[config.mk]
export PLATFORM = ihp-sg13g2
export DESIGN_NAME = vregfile_readseq_flat
export DESIGN_NICKNAME = d
export VERILOG_FILES = /design/src/rtl/vregfile_readseq_if.sv /design/src/rtl/vregfile_readseq.sv /design/src/flat_wrapper.sv
export SDC_FILE = /design/constraint.sdc
export NUM_CORES = 1
export LEC_CHECK = 0
export BUFFER_PORTS_ARGS = -buffer_cell sg13g2_buf_2
export CORE_AREA = 20 20 101 120
export CTS_BUF_LIST = sg13g2_buf_4 sg13g2_buf_8 sg13g2_buf_16
export DETAILED_ROUTE_END_ITERATION = 12
export DIE_AREA = 0 0 121 140
export PLACE_DENSITY = 0.78
export SLEW_MARGIN = 20
export SYNTH_ARGS = -nofsm -noshare
export SYNTH_HDL_FRONTEND = slang
export SYNTH_SLANG_ARGS = --single-unit
[constraint.sdc]
create_clock -name clk -period 1.05 [get_ports clk]
set_clock_uncertainty 0.1 [all_clocks]
set_input_delay 0.105 -clock clk [delete_from_list [all_inputs] [get_ports clk]]
set_output_delay 0.105 -clock clk [all_outputs]
set_load 0.02 [all_outputs]
[src/rtl/vregfile_readseq_if.sv]
// ---------------------------------------------------------------------------
// vregfile_readseq_if
//
// Purpose: bundles the three handshakes around the vector register file read
// sequencer: the request channel, the register file read port pair and the
// operand output stream.
//
// Modports:
//   master : environment side (issues requests, owns the register file,
//            consumes the operand stream)
//   slave  : sequencer side (vregfile_readseq)
//
// Signals (LRB = LOG2NUMREGS - LOG2NUMBANKS):
//   req_valid/req_ready      request handshake
//   req_areg/req_breg [LRB]  base group for operands a and b
//   req_len [LRB+1]          number of element groups, 0..NUMREGS/NUMBANKS
//   req_stride [LRB]         address increment (VREGFILE_READSEQ_STRIDE_EN only)
//   flush                    synchronous abort
//   a_reg/b_reg              group address replicated to every bank
//   a_en/b_en                read enables, one bit per bank
//   a_readdatain/b_readdatain read data, valid one cycle after enable
//   out_valid/out_ready      operand stream handshake
//   out_a/out_b              operand data (pass-through of read data)
//   out_last                 final group of a request
//
// Optional feature macro: VREGFILE_READSEQ_STRIDE_EN
// ---------------------------------------------------------------------------
interface vregfile_readseq_if #(
  parameter int NUMBANKS     = 1,
  parameter int LOG2NUMBANKS = 0,
  parameter int WIDTH        = 32,
  parameter int LOG2NUMREGS  = 5
);
  localparam int LRB = LOG2NUMREGS - LOG2NUMBANKS;

  logic                      req_valid;
  logic                      req_ready;
  logic [LRB-1:0]            req_areg;
  logic [LRB-1:0]            req_breg;
  logic [LRB:0]              req_len;
`ifdef VREGFILE_READSEQ_STRIDE_EN
  logic [LRB-1:0]            req_stride;
`endif
  logic                      flush;

  logic [NUMBANKS*LRB-1:0]   a_reg;
  logic [NUMBANKS*LRB-1:0]   b_reg;
  logic [NUMBANKS-1:0]       a_en;
  logic [NUMBANKS-1:0]       b_en;
  logic [NUMBANKS*WIDTH-1:0] a_readdatain;
  logic [NUMBANKS*WIDTH-1:0] b_readdatain;

  logic                      out_valid;
  logic                      out_ready;
  logic [NUMBANKS*WIDTH-1:0] out_a;
  logic [NUMBANKS*WIDTH-1:0] out_b;
  logic                      out_last;

  modport master (
`ifdef VREGFILE_READSEQ_STRIDE_EN
    output req_stride,
`endif
    output req_valid, req_areg, req_breg, req_len, flush,
    output a_readdatain, b_readdatain, out_ready,
    input  req_ready, a_reg, b_reg, a_en, b_en,
    input  out_valid, out_a, out_b, out_last
  );

  modport slave (
`ifdef VREGFILE_READSEQ_STRIDE_EN
    input  req_stride,
`endif
    input  req_valid, req_areg, req_breg, req_len, flush,
    input  a_readdatain, b_readdatain, out_ready,
    output req_ready, a_reg, b_reg, a_en, b_en,
    output out_valid, out_a, out_b, out_last
  );
endinterface

[src/rtl/vregfile_readseq.sv]
// ---------------------------------------------------------------------------
// vregfile_readseq
//
// Purpose: walks a request of req_len element groups through a banked vector
// register file, reading operands a and b in lock-step and presenting them as
// a valid/ready stream. Read data comes straight from the file one cycle after
// each enable; stalls work because the file holds its data while the enable is
// low, so no skid buffer is needed.
//
// Ports:
//   clk     sole clock, rising edge
//   resetn  asynchronous active-low reset
//   bus     vregfile_readseq_if.slave (request, register file, output stream)
//
// Optional feature macro: VREGFILE_READSEQ_STRIDE_EN
//   defined   : req_stride is latched on acceptance and used as the increment
//   undefined : the group address advances by 1
// ---------------------------------------------------------------------------
module vregfile_readseq #(
  parameter int NUMBANKS     = 1,
  parameter int LOG2NUMBANKS = 0,
  parameter int WIDTH        = 32,
  parameter int NUMREGS      = 32,
  parameter int LOG2NUMREGS  = 5
) (
  input logic              clk,
  input logic              resetn,
  vregfile_readseq_if.slave bus
);

  localparam int LRB  = LOG2NUMREGS - LOG2NUMBANKS;
  localparam int BUSW = NUMBANKS * WIDTH;
  localparam logic [LRB:0] REGS_PER_BANK = (LRB+1)'(NUMREGS / NUMBANKS);
  localparam logic [LRB:0] COUNT_ONE     = (LRB+1)'(1);

  typedef enum logic [1:0] {
    IDLE  = 2'd0,
    RUN   = 2'd1,
    DRAIN = 2'd2
  } state_e;

  state_e         state_q, state_d;
  logic [LRB-1:0] a_addr_q, a_addr_d;
  logic [LRB-1:0] b_addr_q, b_addr_d;
  logic [LRB:0]   count_q, count_d;
  logic           pend_q, pend_d;
  logic           last_q, last_d;
  logic           req_ready_q, req_ready_d;
  logic [LRB-1:0] stride;
`ifdef VREGFILE_READSEQ_STRIDE_EN
  logic [LRB-1:0] stride_q, stride_d;
  assign stride = stride_q;
`else
  assign stride = LRB'(1);
`endif

  logic issue;
  logic accept;
  logic out_hs;

  // Group address advance modulo the registers held by one bank. Both
  // operands are below REGS_PER_BANK, so one conditional subtract suffices.
  function automatic logic [LRB-1:0] wrap_add(input logic [LRB-1:0] base,
                                              input logic [LRB-1:0] step);
    logic [LRB:0] sum;
    sum = {1'b0, base} + {1'b0, step};
    if (sum >= REGS_PER_BANK) sum = sum - REGS_PER_BANK;
    return sum[LRB-1:0];
  endfunction

  // A new read may be launched only when the previous beat is gone or is
  // leaving this cycle; flush kills the enable in the same cycle.
  assign issue  = (state_q == RUN) && (!pend_q || bus.out_ready) && !bus.flush;
  // flush wins over an offered request: it is dropped, not accepted.
  assign accept = bus.req_valid && req_ready_q && !bus.flush;
  assign out_hs = pend_q && bus.out_ready;

  // NOTE: combinational next-state logic uses blocking assignments and gives
  // every _d signal a default first, so no latch is inferred on any path.
  always_comb begin
    state_d  = state_q;
    a_addr_d = a_addr_q;
    b_addr_d = b_addr_q;
    count_d  = count_q;
    pend_d   = pend_q;
    last_d   = last_q;
`ifdef VREGFILE_READSEQ_STRIDE_EN
    stride_d = stride_q;
`endif

    if (bus.flush) begin
      state_d = IDLE;
      pend_d  = 1'b0;
      last_d  = 1'b0;
    end else begin
      if (issue)       pend_d = 1'b1;
      else if (out_hs) pend_d = 1'b0;

      unique case (state_q)
        IDLE: begin
          // A zero-length request is consumed here without leaving IDLE.
          if (accept && (bus.req_len != '0)) begin
            a_addr_d = bus.req_areg;
            b_addr_d = bus.req_breg;
            count_d  = bus.req_len;
`ifdef VREGFILE_READSEQ_STRIDE_EN
            stride_d = bus.req_stride;
`endif
            state_d  = RUN;
          end
        end
        RUN: begin
          if (issue) begin
            a_addr_d = wrap_add(a_addr_q, stride);
            b_addr_d = wrap_add(b_addr_q, stride);
            count_d  = count_q - COUNT_ONE;
            last_d   = (count_q == COUNT_ONE);
            if (count_q == COUNT_ONE) state_d = DRAIN;
          end
        end
        DRAIN: begin
          if (out_hs && last_q) begin
            last_d  = 1'b0;
            state_d = IDLE;
          end
        end
        default: state_d = IDLE;
      endcase
    end

    req_ready_d = (state_d == IDLE);
  end

  // NOTE: state is updated with non-blocking assignments only, so every flop
  // samples the pre-edge values computed above.
  always_ff @(posedge clk or negedge resetn) begin
    if (!resetn) begin
      state_q     <= IDLE;
      a_addr_q    <= '0;
      b_addr_q    <= '0;
      count_q     <= '0;
      pend_q      <= 1'b0;
      last_q      <= 1'b0;
      req_ready_q <= 1'b0;
`ifdef VREGFILE_READSEQ_STRIDE_EN
      stride_q    <= '0;
`endif
    end else begin
      state_q     <= state_d;
      a_addr_q    <= a_addr_d;
      b_addr_q    <= b_addr_d;
      count_q     <= count_d;
      pend_q      <= pend_d;
      last_q      <= last_d;
      req_ready_q <= req_ready_d;
`ifdef VREGFILE_READSEQ_STRIDE_EN
      stride_q    <= stride_d;
`endif
    end
  end

  logic [BUSW-1:0] a_data;
  logic [BUSW-1:0] b_data;
  assign a_data = bus.a_readdatain;
  assign b_data = bus.b_readdatain;

  assign bus.req_ready = req_ready_q;
  assign bus.a_reg     = {NUMBANKS{a_addr_q}};
  assign bus.b_reg     = {NUMBANKS{b_addr_q}};
  assign bus.a_en      = {NUMBANKS{issue}};
  assign bus.b_en      = {NUMBANKS{issue}};
  assign bus.out_valid = pend_q;
  assign bus.out_last  = pend_q && last_q;
  assign bus.out_a     = a_data;
  assign bus.out_b     = b_data;

endmodule

[src/flat_wrapper.sv]
// flat-port wrapper written by rule: the top's interface ports become plain ports
module vregfile_readseq_flat 
#(
  parameter int NUMBANKS     = 1,
  parameter int LOG2NUMBANKS = 0,
  parameter int WIDTH        = 32,
  parameter int NUMREGS      = 32,
  parameter int LOG2NUMREGS  = 5
)
  (clk, resetn, bus_req_valid, bus_req_areg, bus_req_breg, bus_req_len, bus_flush, bus_a_readdatain, bus_b_readdatain, bus_out_ready, bus_req_ready, bus_a_reg, bus_b_reg, bus_a_en, bus_b_en, bus_out_valid, bus_out_a, bus_out_b, bus_out_last);
  vregfile_readseq_if #(.NUMBANKS(NUMBANKS), .LOG2NUMBANKS(LOG2NUMBANKS), .WIDTH(WIDTH), .LOG2NUMREGS(LOG2NUMREGS)) bus_i ();
  input logic clk;
  input logic resetn;
  input wire logic [$bits(bus_i.req_valid)-1:0] bus_req_valid;
  input wire logic [$bits(bus_i.req_areg)-1:0] bus_req_areg;
  input wire logic [$bits(bus_i.req_breg)-1:0] bus_req_breg;
  input wire logic [$bits(bus_i.req_len)-1:0] bus_req_len;
  input wire logic [$bits(bus_i.flush)-1:0] bus_flush;
  input wire logic [$bits(bus_i.a_readdatain)-1:0] bus_a_readdatain;
  input wire logic [$bits(bus_i.b_readdatain)-1:0] bus_b_readdatain;
  input wire logic [$bits(bus_i.out_ready)-1:0] bus_out_ready;
  output wire logic [$bits(bus_i.req_ready)-1:0] bus_req_ready;
  output wire logic [$bits(bus_i.a_reg)-1:0] bus_a_reg;
  output wire logic [$bits(bus_i.b_reg)-1:0] bus_b_reg;
  output wire logic [$bits(bus_i.a_en)-1:0] bus_a_en;
  output wire logic [$bits(bus_i.b_en)-1:0] bus_b_en;
  output wire logic [$bits(bus_i.out_valid)-1:0] bus_out_valid;
  output wire logic [$bits(bus_i.out_a)-1:0] bus_out_a;
  output wire logic [$bits(bus_i.out_b)-1:0] bus_out_b;
  output wire logic [$bits(bus_i.out_last)-1:0] bus_out_last;
  assign bus_i.req_valid = bus_req_valid;
  assign bus_i.req_areg = bus_req_areg;
  assign bus_i.req_breg = bus_req_breg;
  assign bus_i.req_len = bus_req_len;
  assign bus_i.flush = bus_flush;
  assign bus_i.a_readdatain = bus_a_readdatain;
  assign bus_i.b_readdatain = bus_b_readdatain;
  assign bus_i.out_ready = bus_out_ready;
  assign bus_req_ready = bus_i.req_ready;
  assign bus_a_reg = bus_i.a_reg;
  assign bus_b_reg = bus_i.b_reg;
  assign bus_a_en = bus_i.a_en;
  assign bus_b_en = bus_i.b_en;
  assign bus_out_valid = bus_i.out_valid;
  assign bus_out_a = bus_i.out_a;
  assign bus_out_b = bus_i.out_b;
  assign bus_out_last = bus_i.out_last;
  vregfile_readseq #(.NUMBANKS(NUMBANKS), .LOG2NUMBANKS(LOG2NUMBANKS), .WIDTH(WIDTH), .NUMREGS(NUMREGS), .LOG2NUMREGS(LOG2NUMREGS)) u_core (.clk(clk), .resetn(resetn), .bus(bus_i));
endmodule
[ihp-sg13g2_excerpts/config.mk]
# Some lines of ihp-sg13g2/config.mk
# A value set with ?= is a default, which the design's own settings replace.
export DONT_USE_CELLS += \
sg13g2_lgcp_1 \
sg13g2_sighold \
sg13g2_slgcp_1 \
sg13g2_dfrbp_2
export IO_PLACER_V ?= Metal2
export IO_PLACER_H ?= Metal3
export CORE_MARGIN ?= 17.5
export PLACE_DENSITY ?= 0.65
export MIN_ROUTING_LAYER    ?= Metal2
export MAX_ROUTING_LAYER    ?= Metal5
[ihp-sg13g2_excerpts/tech.lef]
# Some lines of ihp-sg13g2/lef/sg13g2_tech.lef
LAYER Metal1
  TYPE ROUTING ;
  DIRECTION HORIZONTAL ;
  PITCH 0.42 ;
  WIDTH 0.16 ;
END Metal1
LAYER Metal2
  TYPE ROUTING ;
  DIRECTION VERTICAL ;
  PITCH 0.48 ;
  WIDTH 0.20 ;
END Metal2
LAYER Metal3
  TYPE ROUTING ;
  DIRECTION HORIZONTAL ;
  PITCH 0.42 ;
  WIDTH 0.20 ;
END Metal3
LAYER Metal4
  TYPE ROUTING ;
  DIRECTION VERTICAL ;
  PITCH 0.48 ;
  WIDTH 0.20 ;
END Metal4
LAYER Metal5
  TYPE ROUTING ;
  DIRECTION HORIZONTAL ;
  PITCH 0.42 ;
  WIDTH 0.20 ;
END Metal5
# Some lines of ihp-sg13g2/lef/sg13g2_stdcell.lef
SITE CoreSite
  CLASS CORE ;
  SIZE 0.48 BY 3.78 ;
END CoreSite
[ihp-sg13g2_excerpts/setRC.tcl]
# Some lines of ihp-sg13g2/setRC.tcl
# Resistance in kohm and capacitance in pF, per um of wire. Final timing uses extracted values instead.
set_layer_rc -layer Metal2 -resistance 2.53519E-03 -capacitance 1.69121E-04
set_layer_rc -layer Metal3 -resistance 1.54329E-03 -capacitance 1.82832E-04
set_layer_rc -layer Metal4 -resistance 6.31424E-04 -capacitance 1.66454E-04
set_layer_rc -layer Metal5 -resistance 6.84051E-04 -capacitance 8.57431E-05
set_wire_rc -signal -resistance 2.07259E-03 -capacitance 1.73072E-04
set_wire_rc -clock -resistance 2.48603E-03 -capacitance 1.44812E-04
[ihp-sg13g2_excerpts/cells.lib]
/* Excerpt of the cell library that the flow read, with its values unchanged. It holds, for a
   selection of cell families, the type with the most total area after synthesis of the first run.
   Some cells of the worst setup path after layout of the first run are included. Delay tables are
   given for some arcs of that path, cut to the rows and columns near its slews and loads. Of an
   arc's conditions, only those that set its delay on the path are kept. Everything else is left
   out. */
/* ihp-sg13g2/lib/sg13g2_stdcell_typ_1p20V_25C.lib */
library (sg13g2_stdcell_typ_1p20V_25C) {
  delay_model : table_lookup;
  capacitive_load_unit (1,pf);
  leakage_power_unit : "1pW";
  time_unit : "1ns";
  voltage_unit : "1V";
  nom_temperature : 25;
  nom_voltage : 1.2;
  operating_conditions (sg13g2_stdcell_typ_1p20V_25C) {
    process : 1;
    temperature : 25;
    voltage : 1.2;
  }
  lu_table_template (TIMING_DELAY_7x7ds1) {
    variable_1 : input_net_transition;
    variable_2 : total_output_net_capacitance;
  }
  cell (sg13g2_a21oi_2) {
    area : 14.5152;
    pin (Y) {
      direction : "output";
      function : "!((A1*A2)+B1)";
      timing () {
        related_pin : "B1";
        timing_sense : negative_unate;
        timing_type : combinational;
        when : "(A1 * !A2)";
        cell_fall (TIMING_DELAY_7x7ds1) {
          index_1 ("0.0186, 0.0966, 0.174");
          index_2 ("0.001, 0.0468, 0.078");
          values ( \
            "0.0200406, 0.0739098, 0.108519", \
            "0.0394624, 0.119988, 0.157618", \
            "0.0497939, 0.154382, 0.198627" \
          );
        }
      }
    }
    pin (A1) {
      direction : "input";
      capacitance : 0.00581304;
    }
    pin (A2) {
      direction : "input";
      capacitance : 0.00608028;
    }
    pin (B1) {
      direction : "input";
      capacitance : 0.00564011;
    }
  }
  cell (sg13g2_buf_1) {
    area : 7.2576;
    cell_leakage_power : 110.317;
    pin (X) {
      direction : "output";
      function : "A";
    }
    pin (A) {
      direction : "input";
      capacitance : 0.00226339;
    }
  }
  cell (sg13g2_buf_8) {
    area : 23.5872;
    pin (X) {
      direction : "output";
      function : "A";
      timing () {
        related_pin : "A";
        timing_sense : positive_unate;
        timing_type : combinational;
        cell_fall (TIMING_DELAY_7x7ds1) {
          index_1 ("0.0966, 0.174, 0.3294");
          index_2 ("0.001, 0.1872, 0.312");
          values ( \
            "0.100198, 0.166951, 0.202729", \
            "0.124937, 0.193854, 0.229647", \
            "0.160674, 0.234479, 0.270332" \
          );
        }
      }
    }
    pin (A) {
      direction : "input";
      capacitance : 0.00856578;
    }
  }
  cell (sg13g2_dfrbpq_1) {
    area : 48.9888;
    cell_leakage_power : 510.516;
    pin (Q) {
      direction : "output";
      function : "IQ";
    }
    pin (CLK) {
      direction : "input";
      capacitance : 0.00276968;
    }
    pin (D) {
      direction : "input";
      capacitance : 0.00141962;
    }
    pin (RESET_B) {
      direction : "input";
      capacitance : 0.00508666;
    }
    ff (IQ,IQN) {
      clear : "RESET_B'";
      clocked_on : "CLK";
      next_state : "D";
    }
  }
  cell (sg13g2_dfrbpq_2) {
    area : 50.8032;
    pin (Q) {
      direction : "output";
      function : "IQ";
      timing () {
        related_pin : "CLK";
        timing_sense : non_unate;
        timing_type : rising_edge;
        cell_fall (TIMING_DELAY_7x7ds1) {
          index_1 ("0.0186, 0.0966");
          index_2 ("0.001, 0.0468");
          values ( \
            "0.166796, 0.229169", \
            "0.204373, 0.266674" \
          );
        }
      }
    }
    pin (CLK) {
      direction : "input";
      capacitance : 0.00277906;
    }
    pin (D) {
      direction : "input";
      capacitance : 0.00142328;
    }
    pin (RESET_B) {
      direction : "input";
      capacitance : 0.00513072;
    }
    ff (IQ,IQN) {
      clear : "RESET_B'";
      clocked_on : "CLK";
      next_state : "D";
    }
  }
  cell (sg13g2_nand2b_2) {
    area : 14.5152;
    pin (Y) {
      direction : "output";
      function : "!(!A_N*B)";
      timing () {
        related_pin : "A_N";
        timing_sense : positive_unate;
        timing_type : combinational;
        cell_fall (TIMING_DELAY_7x7ds1) {
          index_1 ("0.0186, 0.0966, 0.174");
          index_2 ("0.001, 0.0468");
          values ( \
            "0.0842136, 0.188233", \
            "0.122387, 0.226631", \
            "0.148539, 0.254066" \
          );
        }
      }
    }
    pin (A_N) {
      direction : "input";
      capacitance : 0.00219968;
    }
    pin (B) {
      direction : "input";
      capacitance : 0.00561566;
    }
  }
  cell (sg13g2_nor3_2) {
    area : 16.3296;
    pin (Y) {
      direction : "output";
      function : "!(A+B+C)";
      timing () {
        related_pin : "B";
        timing_sense : negative_unate;
        timing_type : combinational;
        cell_rise (TIMING_DELAY_7x7ds1) {
          index_1 ("0.0186, 0.0966");
          index_2 ("0.001, 0.0468");
          values ( \
            "0.0646975, 0.269395", \
            "0.0892436, 0.298488" \
          );
        }
      }
    }
    pin (A) {
      direction : "input";
      capacitance : 0.00575969;
    }
    pin (B) {
      direction : "input";
      capacitance : 0.0057518;
    }
    pin (C) {
      direction : "input";
      capacitance : 0.00557185;
    }
  }
  cell (sg13g2_o21ai_1) {
    area : 9.072;
    cell_leakage_power : 126.64;
    pin (Y) {
      direction : "output";
      function : "!((A1+A2)*B1)";
      timing () {
        related_pin : "B1";
        timing_sense : negative_unate;
        timing_type : combinational;
        when : "(!A1 * A2)";
        cell_fall (TIMING_DELAY_7x7ds1) {
          index_1 ("0.0186, 0.0966, 0.174");
          index_2 ("0.001, 0.0234");
          values ( \
            "0.0305325, 0.125421", \
            "0.0513187, 0.164905", \
            "0.0623565, 0.198658" \
          );
        }
      }
    }
    pin (A1) {
      direction : "input";
      capacitance : 0.00337155;
    }
    pin (A2) {
      direction : "input";
      capacitance : 0.0033406;
    }
    pin (B1) {
      direction : "input";
      capacitance : 0.00320963;
    }
  }
}
* After elaboration in Yosys (flattened, before gate mapping) *
Index checks and enable logic that the tools add are counted.

operators by class
  equal/unequal tests = 7
  magnitude comparators = 2
  add/subtract/negate cells = 5
  multiplexer cells = 24
  bitwise operators = 1
  reductions and logical operators = 19

operators by type and width
  operator                                               number
  2-to-1 mux 5 bit                                       6
  one-hot mux 5 bit (2 select lines)                     2
  adder 5 x 1 -> 6 bit, second input constant            2
  >= comparator 6 bit, second input constant             2
  2-to-1 mux 6 bit                                       2
  one-hot mux 6 bit (2 select lines)                     1
  2-to-1 mux 2 bit                                       5
  subtractor 5 x 1 -> 5 bit, second input constant       2
  logical AND 1 bit                                      8
  == test 6 x 1 -> 1 bit, second input constant          1
  2-to-1 mux 1 bit                                       6
  one-hot mux 2 bit (3 select lines)                     1
  nonzero test 3 bit                                     2
  nonzero test 6 bit                                     1
  subtractor 6 x 1 -> 6 bit, second input constant       1
  logical NOT 2 bit                                      2
  AND reduction 4 bit                                    1
  inequality test 3 x 2 -> 1 bit, second input constant  1
  inequality test 3 bit, second input constant           1
  AND reduction 3 bit                                    1
  == test 2 x 1 -> 1 bit, second input constant          1
  == test 2 bit, second input constant                   1
  logical NOT 1 bit                                      2
  inequality test 2 x 1 -> 1 bit, second input constant  1
  5 further kinds                                        5

word-level totals
  word-level logic and storage cells = 65
  bits in registers = 21
  output and inout bits = 79
  bits of input ports = 85

* Depth between registers and ports, before layout *
Gate-level depths: netlist of the first run.

  word-level depth = 8
  depth in mapped cells = 7
  gate-level depth less buffers = 5

* Worst setup path before layout of the first run *
Ideal clock, no wire load.

  path kind = register to register
  start = reg u_core.state_q[1]
  end = reg u_core.count_q[5]
  stages on the path, launching flop included = 7
  library setup time = 0.128 ns
  path buffers = 2
  path slack = -0.040 ns
  period minus slack after synthesis = 1.090 ns
  arrival = 0.862 ns
  data required time = 0.822 ns
  path through = dfrbpq_1 nand2b_1 buf_4 nor3_2 a21oi_2 buf_8 o21ai_1

on the way
  cells in the longest elaborated chain, start to end = 5
  elaborated cells between the ends (all ways) = 9
  classes of those cells = 3 x eq/ne; 1 x mux; 5 x reduce/logical

RTL lines
  what                                    line                     text
  start: declaration                      vregfile_readseq.sv:42   state_e state_q, state_d;
  start signal: assignment                vregfile_readseq.sv:149  state_q <= state_d;
  == test 2 x 1 -> 1 bit                  vregfile_readseq.sv:73   assign issue = (state_q == RUN) && (!pend_q || bus.out_ready) && !bus.flush;
  logical AND 1 bit (2 in series)         vregfile_readseq.sv:73
  named net bus_a_en                      flat_wrapper.sv:25       output wire logic [$bits(bus_i.a_en)-1:0] bus_a_en;
  inequality test 2 bit (no source line)  -
  AND reduction 4 bit (no source line)    -
  end signal: assignment                  vregfile_readseq.sv:152  count_q <= count_d;
  end: declaration                        vregfile_readseq.sv:45   logic [LRB:0] count_q, count_d;

The timed path passes the listed nets, and every way through them passes these cells.
A chain may end at the register's enable or synchronous reset.

* Worst setup path after layout of the first run *
  start = reg u_core.state_q[1]
  end = reg u_core.b_addr_q[0] (netlist: u_core.bus.b_reg[0])

on the way
  cells in the longest elaborated chain, start to end = 5
  elaborated cells between the ends (all ways) = 9
  classes of those cells = 3 x eq/ne; 1 x mux; 5 x reduce/logical

RTL lines
  what                                    line                                            text
  == test 2 x 1 -> 1 bit                  vregfile_readseq.sv:73, vregfile_readseq.sv:99
  logical AND 1 bit (2 in series)         vregfile_readseq.sv:73
  inequality test 2 bit (no source line)  -
  AND reduction 4 bit (no source line)    -
  end signal: assignment                  vregfile_readseq.sv:151                         b_addr_q <= b_addr_d;
  end: declaration                        vregfile_readseq.sv:44                          logic [LRB-1:0] b_addr_q, b_addr_d;

Several ways; a longest one is shown, not always the timed one.

* Cells and area after synthesis of the first run, for the excerpt's cell types *
cells by type
  library cell      number  area (µm²)
  dfrbpq_1          21      1,028.8
  buf_1             69      500.8
  o21ai_1           42      381.0
  a21oi_2           2       29.0
  buf_8             1       23.6
  nor3_2            1       16.3
  other types (20)  80      780.1
  total             216     2,759.6

* Cell delays on the worst setup path of the routed design of the first run *
Extracted parasitics: loads include the wires, and delays are computed at the effective capacitance, not at the whole load.

launch
  path kind = register to register
  clock arrival at the launching flip-flop = 0.1974 ns

arcs
  library cell  arc       transitions   input wire delay (ns)  input transition (ns)  output load (pF)  cell delay (ns)  arrival at the output (ns)
  dfrbpq_2      CLK to Q  rise to fall  0.0000                 0.0452                 0.0150            0.1986           0.3960
  nand2b_2      A_N to Y  fall to fall  0.0002                 0.0359                 0.0178            0.1307           0.5270
  nor3_2        B to Y    fall to rise  0.0004                 0.0684                 0.0093            0.1179           0.6452
  buf_1         A to X    rise to rise  0.0001                 0.0951                 0.0075            0.1014           0.7467
  a21oi_2       B1 to Y   rise to fall  0.0001                 0.0414                 0.0280            0.0617           0.8085
  buf_8         A to X    fall to fall  0.0004                 0.1019                 0.0378            0.1149           0.9238
  o21ai_1       A2 to Y   fall to rise  0.0007                 0.0313                 0.0045            0.0879           1.0124
  o21ai_1       B1 to Y   rise to fall  0.0000                 0.0802                 0.0046            0.0643           1.0767

at the end point
  arrival = 1.0768 ns
  data required time = 1.0311 ns
  path slack = -0.0457 ns

==> summary.md, run 1 <==
| Metric | Value |
|---|---|
| Actual transition at the worst max-transition pin | 195 ps |
| Layout cell share with drive strength beyond 1 | 35.8% |
| Drt via density | 6.58 |
| I/O pins | 164 |
| H-tree depth | 2 |
| GPL Wtd Cong | 0.508 |
| Antenna cells | 0 |
| Crit start category | register |
| RSZ-0062 raised after global routing | yes |
| Total wire length | 6.62 mm |
| I/O Buffers | 35 |
| Pin count of the biggest net entering global routing | 9 |
| DR pass1 iterations | 4 |
| Rows | 25 |
| Status | finished, violations left |
| Placeable core area | 7620 µm² |
| Clk pin slew, worst setup/hold paths | 50 ps |
| CP Max Fanout | 8 |
| Peak VDD IR | 4760 µV |
| Area grow syn2layout | 13.4% |
| Drt wl/cell | 29.3 µm |
| Critical Path Sink Type | register |
| Yosys warnings | 1 |
| Cell taking the most area after synthesis | dfrbpq_1 |
| Leakage power total | 296 nW |
| Share of Yosys cell area claimed by the top area cell type | 37.3% |
| Sequential area share after synthesis | 37.3% |
| Hold Path Stages | 2 |
| F_max | 0.913 GHz |
| Synthesized flop and latch total | 21 |
| PD cells | 854 nW/µm² |
| Synthesized cell area | 2760 µm² |
| First-pass GRT wire length | 9.78 mm |
| Max-fanout violation count | 0 |
| Vias in the first global route | 1416 |
| Slowest-stage cell, CP | dfrbpq_2 |
| DIE HEIGHT | 140 µm |
| Critical path cell sequence | nand2b_2 -> nor3_2 -> buf_1 -> a21oi_2 -> buf_8 -> o21ai_1 -> o21ai_1 |
| DPL Wire Length | 5.08 mm |
| Final hold viol count | 0 |
| DRC viols | 0 |
| Placed cell count | 210 |
| Hold_sp | bus_flush |
| FF-to-FF End | u_core.bus.b_reg[0] |
| Initial DRC Count | 98 |
| Final-report setup violation count | 8 |
| Fin. max-slew vios | 0 |
| Clock Sinks | 21 |
| Clock Tree Buf Depth | 2 |
| Starting Density | 36.2% |
| Top-count cell post-synth | buf_1 |
| Full die area | 16900 µm² |
| Via count | 1487 |
| Reg2Reg Setup Slack | -50 ps |
| Initial antenna violation count | 0 |
| TritonCTS clock tree | done |
| GRT Util Overall | 5.29% |
| Number of library cell types mapped by synthesis | 26 |
| Period utilisation layout | 104% |
| Critical Path Max Stage Delay | 200 ps |
| Top post-synthesis cells by count | buf_1, o21ai_1, dfrbpq_1 |
| Fin nets | 310 |
| Ys flop type | dfrbpq_1 |
| Number of fill cells | 495 |
| Top cells by area, synth | dfrbpq_1, buf_1, o21ai_1 |
| Tap cell count | 0 |
| Synth Instances | 216 |
| Root Buffer Master | buf_4 |
| Worst Hold Class | primary input to register |
| Max_slew headroom | 92.2% |
| Setup WS post-layout | -45.7 ps |
| Failing checks | setup timing |
| Max FFs per register | 6 |
| Final Non-Filler Cells | 226 |
| Reg-to-Reg Start | u_core.state_q[1] |
| Maxcap violations | 0 |
| Die width | 121 µm |
| Avg Inst Size Synth | 12.8 µm² |
| Post-route minimum period | 1100 ps |
| Inserted Clock Buffers | 5 |
| Latest clock arrival within the worst-skew pair | 200 ps |
| Pre-CTS WS | -49.2 ps |
| Worst Hold End | u_core.count_q[0] |
| Worst endpoint data arrival time | 1080 ps |
| ANT nets after route | 0 |
| Reg2reg path depth | 7 |
| Worst path required time | 1030 ps |
| Most used cell, CP | o21ai_1 |
| Kind of critical path | register to register |
| Post-Syn Nets | 301 |
| Grt total ovfl | 0 |
[area by class of cell]
| cell class | count | area, µm² | share of cell area (%) |
|---|---|---|---|
| Multi-Input combinational cell | 116 | 1200 | 38.3 |
| Sequential cell | 21 | 1040 | 33.2 |
| Timing Repair Buffer | 75 | 766 | 24.5 |
| Clock buffer | 5 | 72.6 | 2.32 |
| Inverter | 6 | 38.1 | 1.22 |
| Clock inverter | 3 | 16.3 | 0.522 |
[logic make-up (layout without fill, tap and decap cells)]
group	after synthesis	in the layout	synth area share (%)
AO/OA/AOI/OAI	69	69	24.3
buffers and inverters	79	89	21.8
AND/OR/NAND/NOR	47	47	16.6
flip-flops	21	21	37.3
[report_power, final]
part / internal [mW] / switching (mW) / total (mW)
clock: 0.184 / 0.200 / 0.385
combinational: 0.315 / 0.433 / 0.747
sequential: 1.38 / 0.161 / 1.54
[worst max-delay path, delay by kind of cell (launching register included)]
family	cells	cell delay (ps)
simple gates	2	250
buf+inv	2	210
compound gates	3	210
flops	1	200
[repair_timing]
action	in CTS	in global routing
resized for setup	15	17
pin swaps	7	9
hold buffers	0	1
hold endpoints to repair	0	1
setup buffers	5	3
endpoints found under the setup margin	18	21
[layout by cell type, fill, tap and decap left out, drive strengths merged, types with 2 or more instances in the layout]
cell	synthesis	routed
nand3	5	5
nand2	8	8
and2	6	6
buf	73	79
nor4	2	2
a22oi	3	3
o21ai	42	42
inv	6	9
nand4	3	3
nor3	10	10
a21oi	16	16
nor2	6	6
nor2b	3	3
a21o	8	8
dfrbpq	21	21
nand2b	2	2
[worst max path at each step]
| stage | startpoint | endpoint | depth (start not counted) |
|---|---|---|---|
| after floorplan | u_core.state_q[1] | u_core.count_q[5] | 6 |
| after global placement | u_core.state_q[0] | u_core.count_q[4] | 6 |
| after detailed placement | u_core.state_q[1] | u_core.bus.a_reg[4] | 6 |
| after CTS | u_core.state_q[1] | u_core.bus.b_reg[0] | 7 |
| after global routing | u_core.state_q[1] | u_core.bus.b_reg[0] | 7 |
| final | u_core.state_q[1] | u_core.bus.b_reg[0] | 7 |
[per-layer routing]
layer   track usage (%)  wire length, µm  vias to the layer above
Metal5                0                0                        -
Metal4            0.332              275                        0
Metal3             7.30             2730                       84
Metal2             14.3             3620                      689
Metal1                -                -                      714
[per-stage QoR]
step                      TNS, ps  total power, mW  utilization, %  hold WS [ps]  area (µm²)
after CTS                    -137             2.64            39.8          5.14        3040
after floorplan              -287             2.00               -           102        2760
after global placement      -26.0             2.19            36.8           110        2810
final                        -161             2.67            41.1          6.58        3130
after global routing         -934             2.80            41.1          4.23        3130
after detailed placement     -359             2.22            36.8           110        2810
(Power assumes the default switching activity.)
==> inputs of run 2 (changes only) <==
--- a/config.mk
+++ b/config.mk
@@ -6,11 +6,12 @@
 export NUM_CORES = 1
 export LEC_CHECK = 0
 export BUFFER_PORTS_ARGS = -buffer_cell sg13g2_buf_2
-export CORE_AREA = 20 20 101 120
+export CORE_AREA = 20 20 109 112
 export CTS_BUF_LIST = sg13g2_buf_4 sg13g2_buf_8 sg13g2_buf_16
 export DETAILED_ROUTE_END_ITERATION = 12
-export DIE_AREA = 0 0 121 140
-export PLACE_DENSITY = 0.78
+export DIE_AREA = 0 0 129 132
+export PLACE_DENSITY = 0.77
+export RECOVER_POWER = 25
 export SLEW_MARGIN = 20
 export SYNTH_ARGS = -nofsm -noshare
 export SYNTH_HDL_FRONTEND = slang
==> summary.md, run 2 (synthesis gave the netlist of run 1 again) <==
| Metric | Value |
|---|---|
| Status | finished, violations left |
| Failing checks | setup timing |
| Final hold viol count | 0 |
| Reg2Reg Setup Slack | -40 ps |
| H-tree depth | 2 |
| Setup TNS | -281 ps |
| Fin nets | 306 |
| Rows | 23 |
| Fin. max-slew vios | 0 |
| TritonCTS clock tree | done |
| CP Max Fanout | 7 |
| FF-to-FF End | u_core.bus.a_reg[0] |
| Full die area | 17000 µm² |
| Reg2reg path depth | 7 |
| Initial antenna violation count | 0 |
| Commonest non-fill, non-tap cell in the layout | buf_2 |
| Actual transition at the worst max-transition pin | 185 ps |
| Total wire length | 6.03 mm |
| DPL Wire Length | 4.66 mm |
| First-pass GRT wire length | 9.26 mm |
| Critical Path Sink Type | register |
| Tap cell count | 0 |
| GR peak layer | Metal2 |
| Via count | 1448 |
| Latest clock arrival within the worst-skew pair | 190 ps |
| Leakage power total | 308 nW |
| I/O pins | 164 |
| Worst endpoint data arrival time | 1060 ps |
| Placed inst area | 2770 µm² |
| Placeable core area | 7720 µm² |
| Final-report setup violation count | 16 |
| Commonest cells after routing, fill and taps aside | buf_2, o21ai_1, buf_1, dfrbpq_1, a21oi_1 |
| GRT Util Overall | 4.79% |
| Starting Density | 35.7% |
| CP endpoint | u_core.bus.a_reg[0] |
| Drt wl/cell | 27.2 µm |
| GR Util Metal4 | 0.806% |
| DR pass1 iterations | 4 |
| Vias in the first global route | 1496 |
| Metal3 usage in global routing | 7.53% |
| Peak VDD IR | 15100 µV |
| ANT nets after route | 0 |
| Setup WS post-layout | -40.3 ps |
| Post-route minimum period | 1090 ps |
| Final Non-Filler Cells | 222 |
| Die width | 129 µm |
| Area grow syn2layout | 10.5% |
| Max FFs per register | 6 |
| F_max | 0.917 GHz |
| Number of fill cells | 498 |
| Fin Hold WS | 25.8 ps |
| Inserted Clock Buffers | 5 |
| Placed cell count | 205 |
| Final Util | 39.5% |
| PD cells | 859 nW/µm² |
| RSZ-0062 raised after global routing | yes |
| Max_slew headroom | 92.6% |
| Worst path required time | 1020 ps |
| I/O Buffers | 35 |
| Crit start category | register |
| Drt via density | 6.52 |
| Max-fanout violation count | 0 |
| Period utilisation layout | 104% |
| GR Layer Usage Metal2 | 11.3% |
| Layout cell share with drive strength beyond 1 | 34.2% |
| Total Power | 2.62 mW |
| Antenna cells | 0 |
| Initial DRC Count | 76 |
| DIE HEIGHT | 132 µm |
| Clk pin slew, worst setup/hold paths | 40 ps |
| Reg-to-Reg Start | u_core.state_q[1] |
| Pin count of the biggest net entering global routing | 9 |
| Hold Path Stages | 3 |
| CP startpoint | u_core.state_q[1] |
| Root Buffer Master | buf_4 |
| Clock Tree Buf Depth | 2 |
| Kind of critical path | register to register |
| GPL Wtd Cong | 0.502 |
| Clock Sinks | 21 |
| Worst Hold Class | primary input to register |
| Pre-CTS WS | -30.5 ps |
| Maxcap violations | 0 |
| DRC viols | 0 |
| Final Cell Area | 3050 µm² |
| Grt total ovfl | 0 |
| Cts hold-fix bufs | 0 |
==> run 2: per-layer routing <==
metal | share of wire, % | vias up | wire (µm)
Metal5 | 0.033 | - | 2
Metal3 | 45 | 87 | 2690
Metal2 | 49 | 654 | 2950
Metal4 | 6.6 | 2 | 397
Metal1 | - | 705 | -
==> run 2: timing repair <==
action                                  CTS  global route
pin swaps                                16            11
setup buffers                             7             3
endpoints found under the setup margin   17            22
resized for setup                        14             7
==> run 2: critical path, stage by stage, from the launching register on <==
cell and delay, ps:
dfrbpq_2 190, buf_2 80, nor2_2 40, and4_2 190
a21oi_2 100, buf_4 120, o21ai_1 100, o21ai_1 60
==> run 2: how the worst min path moves through the flow <==
stage                                     from             endpoint  slack [ps]
after floorplan                         resetn  u_core.bus.a_reg[0]         100
after global placement    bus_a_readdatain[11]        bus_out_a[11]         110
after detailed placement  bus_a_readdatain[11]        bus_out_a[11]         110
after CTS                      bus_req_breg[3]  u_core.bus.b_reg[3]          20
after global routing           bus_req_breg[2]  u_core.bus.b_reg[2]          30
final                          bus_req_breg[2]  u_core.bus.b_reg[2]          30
==> run 2: power breakdown <==
group          switching (mW)  internal (mW)  total (mW)
registers               0.147           1.37        1.52
logic                   0.427          0.306       0.732
clock network           0.181          0.184       0.365
total                   0.755           1.86        2.62
==> run 2: final cells by class <==
type | instances | area (µm²) | area share, %
sequential | 21 | 1030 | 33.9
inverter | 6 | 38.1 | 1.25
multi-input combinational | 116 | 1160 | 38.2
timing repair buffer | 71 | 722 | 23.7
clock buffer | 5 | 72.6 | 2.38
clock inverter | 3 | 16.3 | 0.536
==> inputs of run 3 (changes only) <==
--- a/config.mk
+++ b/config.mk
@@ -6,11 +6,11 @@
 export NUM_CORES = 1
 export LEC_CHECK = 0
 export BUFFER_PORTS_ARGS = -buffer_cell sg13g2_buf_2
-export CORE_AREA = 20 20 109 112
+export CORE_AREA = 20 20 117 120
 export CTS_BUF_LIST = sg13g2_buf_4 sg13g2_buf_8 sg13g2_buf_16
 export DETAILED_ROUTE_END_ITERATION = 12
-export DIE_AREA = 0 0 129 132
-export PLACE_DENSITY = 0.77
+export DIE_AREA = 0 0 137 140
+export PLACE_DENSITY = 0.67
 export RECOVER_POWER = 25
 export SLEW_MARGIN = 20
 export SYNTH_ARGS = -nofsm -noshare
==> summary.md, run 3 (synthesis gave the netlist of run 1 again) <==
| Metric | Value |
|---|---|
| Status | finished, violations left |
| Failing checks | setup timing |
| Area grow syn2layout | 11.4% |
| Maxcap violations | 0 |
| Placeable core area | 9120 µm² |
| Total wire length | 5.95 mm |
| F_max | 0.922 GHz |
| GPL Wtd Cong | 0.518 |
| DR pass1 iterations | 4 |
| Commonest non-fill, non-tap cell in the layout | buf_2 |
| Via count | 1432 |
| First-pass GRT wire length | 9.29 mm |
| Antenna cells | 0 |
| TritonCTS clock tree | done |
| Worst Hold End | u_core.bus.b_reg[1] |
| Placed inst area | 2800 µm² |
| Rows | 25 |
| Reg2reg path depth | 6 |
| Number of fill cells | 619 |
| Max_slew headroom | 92.5% |
| Inserted Clock Buffers | 5 |
| Hold Path Stages | 3 |
| Final Cell Area | 3070 µm² |
| Total Power | 2.62 mW |
| Period utilisation layout | 103% |
| Initial DRC Count | 71 |
| Final hold viol count | 0 |
| Final-report setup violation count | 7 |
| ANT nets after route | 0 |
| Wl on Metal2 | 3.05 mm |
| PD cells | 851 nW/µm² |
| Layout cell share with drive strength beyond 1 | 34.8% |
| Hold_sp | bus_req_breg[1] |
| Most used cell, CP | o21ai_1 |
| Peak VDD IR | 10300 µV |
| Tap cell count | 0 |
| Max-fanout violation count | 0 |
| Family with the most delay on the worst path | compound AO/OA/AOI/OAI gates |
| Setup WS post-layout | -34.3 ps |
| Worst path required time | 1020 ps |
| Clock Sinks | 21 |
| Drt via density | 6.39 |
| Worst Hold Class | primary input to register |
| Full die area | 19200 µm² |
| H-tree depth | 2 |
| Pre-CTS WS | -42.1 ps |
| FF-to-FF End | u_core.count_q[2] |
| Placed cell count | 210 |
| Pin count of the biggest net entering global routing | 9 |
| Fin nets | 308 |
| Critical Path Sink Type | register |
| Reg2Reg Setup Slack | -30 ps |
| Final Util | 33.7% |
| Crit start category | register |
| DRC viols | 0 |
| Slowest-stage cell, CP | dfrbpq_2 |
| DIE HEIGHT | 140 µm |
| Max FFs per register | 6 |
| Metal4 WL | 246 µm |
| I/O Buffers | 35 |
| GRT Util Overall | 4.27% |
| Vias in the first global route | 1440 |
| Initial antenna violation count | 0 |
| CP startpoint | u_core.state_q[0] |
| Kind of critical path | register to register |
| Clock Tree Buf Depth | 2 |
| Cts hold-fix bufs | 0 |
| CP Max Fanout | 5 |
| Root Buffer Master | buf_4 |
| Worst endpoint data arrival time | 1050 ps |
| Fin Hold WS | 22.2 ps |
| Top Metal Used | Metal4 |
| Commonest cells after routing, fill and taps aside | buf_2, o21ai_1, buf_1, dfrbpq_1, a21oi_1 |
| Final Non-Filler Cells | 224 |
| DPL Wire Length | 4.70 mm |
| RSZ-0062 raised after global routing | yes |
| Post-route minimum period | 1080 ps |
| Actual transition at the worst max-transition pin | 189 ps |
| Setup TNS | -71.2 ps |
| I/O pins | 164 |
| Fin. max-slew vios | 0 |
| Grt total ovfl | 0 |
| Clk pin slew, worst setup/hold paths | 40 ps |
| Metal3 WL post-DR | 2.66 mm |
| Die width | 137 µm |
| Latest clock arrival within the worst-skew pair | 190 ps |
| Starting Density | 30.3% |
| Leakage power total | 392 nW |
| CP bufs+invs | 1 |
| Critical Path Max Stage Delay | 200 ps |
| Critical path cell sequence | nor2_1 -> and4_2 -> a21oi_2 -> buf_2 -> o21ai_1 -> o21ai_1 |
| Reg-to-Reg Start | u_core.state_q[0] |
| Drt wl/cell | 26.6 µm |
==> run 3: area by class of cell <==
class	count	area, µm²	area share [%]
Inverter	6	38.1	1.24
Timing Repair Buffer	73	735	23.9
Clock inverter	3	16.3	0.531
Multi-Input combinational cell	116	1180	38.3
Sequential cell	21	1030	33.6
Clock buffer	5	72.6	2.36
==> run 3: power by group <==
part	internal [mW]	switching [mW]
Clock	0.184	0.190
Sequential	1.37	0.148
Combinational	0.300	0.420
Total	1.86	0.758
==> run 3: layer usage <==
metal   track usage (%)  up-vias
Metal3             6.68       53
Metal5                0        -
Metal2             10.6      671
Metal1                -      708
Metal4            0.394        0
==> run 3: how the worst max path moves through the flow <==
| stage | endpoint | slack, ps | depth (start not counted) |
|---|---|---|---|
| global route | u_core.count_q[2] | -100 | 6 |
| floorplan | u_core.count_q[5] | -30 | 6 |
| CTS | u_core.count_q[1] | -10 | 6 |
| detailed placement | u_core.bus.a_reg[4] | -40 | 6 |
| finish | u_core.count_q[2] | -30 | 6 |
| global placement | u_core.state_q[1] | -7 | 4 |
==> run 3: timing repair <==
item,4_1_cts,5_1_grt
gates resized for setup,12,11
pin swaps,4,14
setup endpoints to repair,19,21
setup buffers,4,2
==> run 3: worst register-to-register path: cells and delay by family, from the launching register on <==
family	cells	stage delay, ps
flops	1	200
compound gates	3	280
buf+inv	1	110
simple gates	2	270
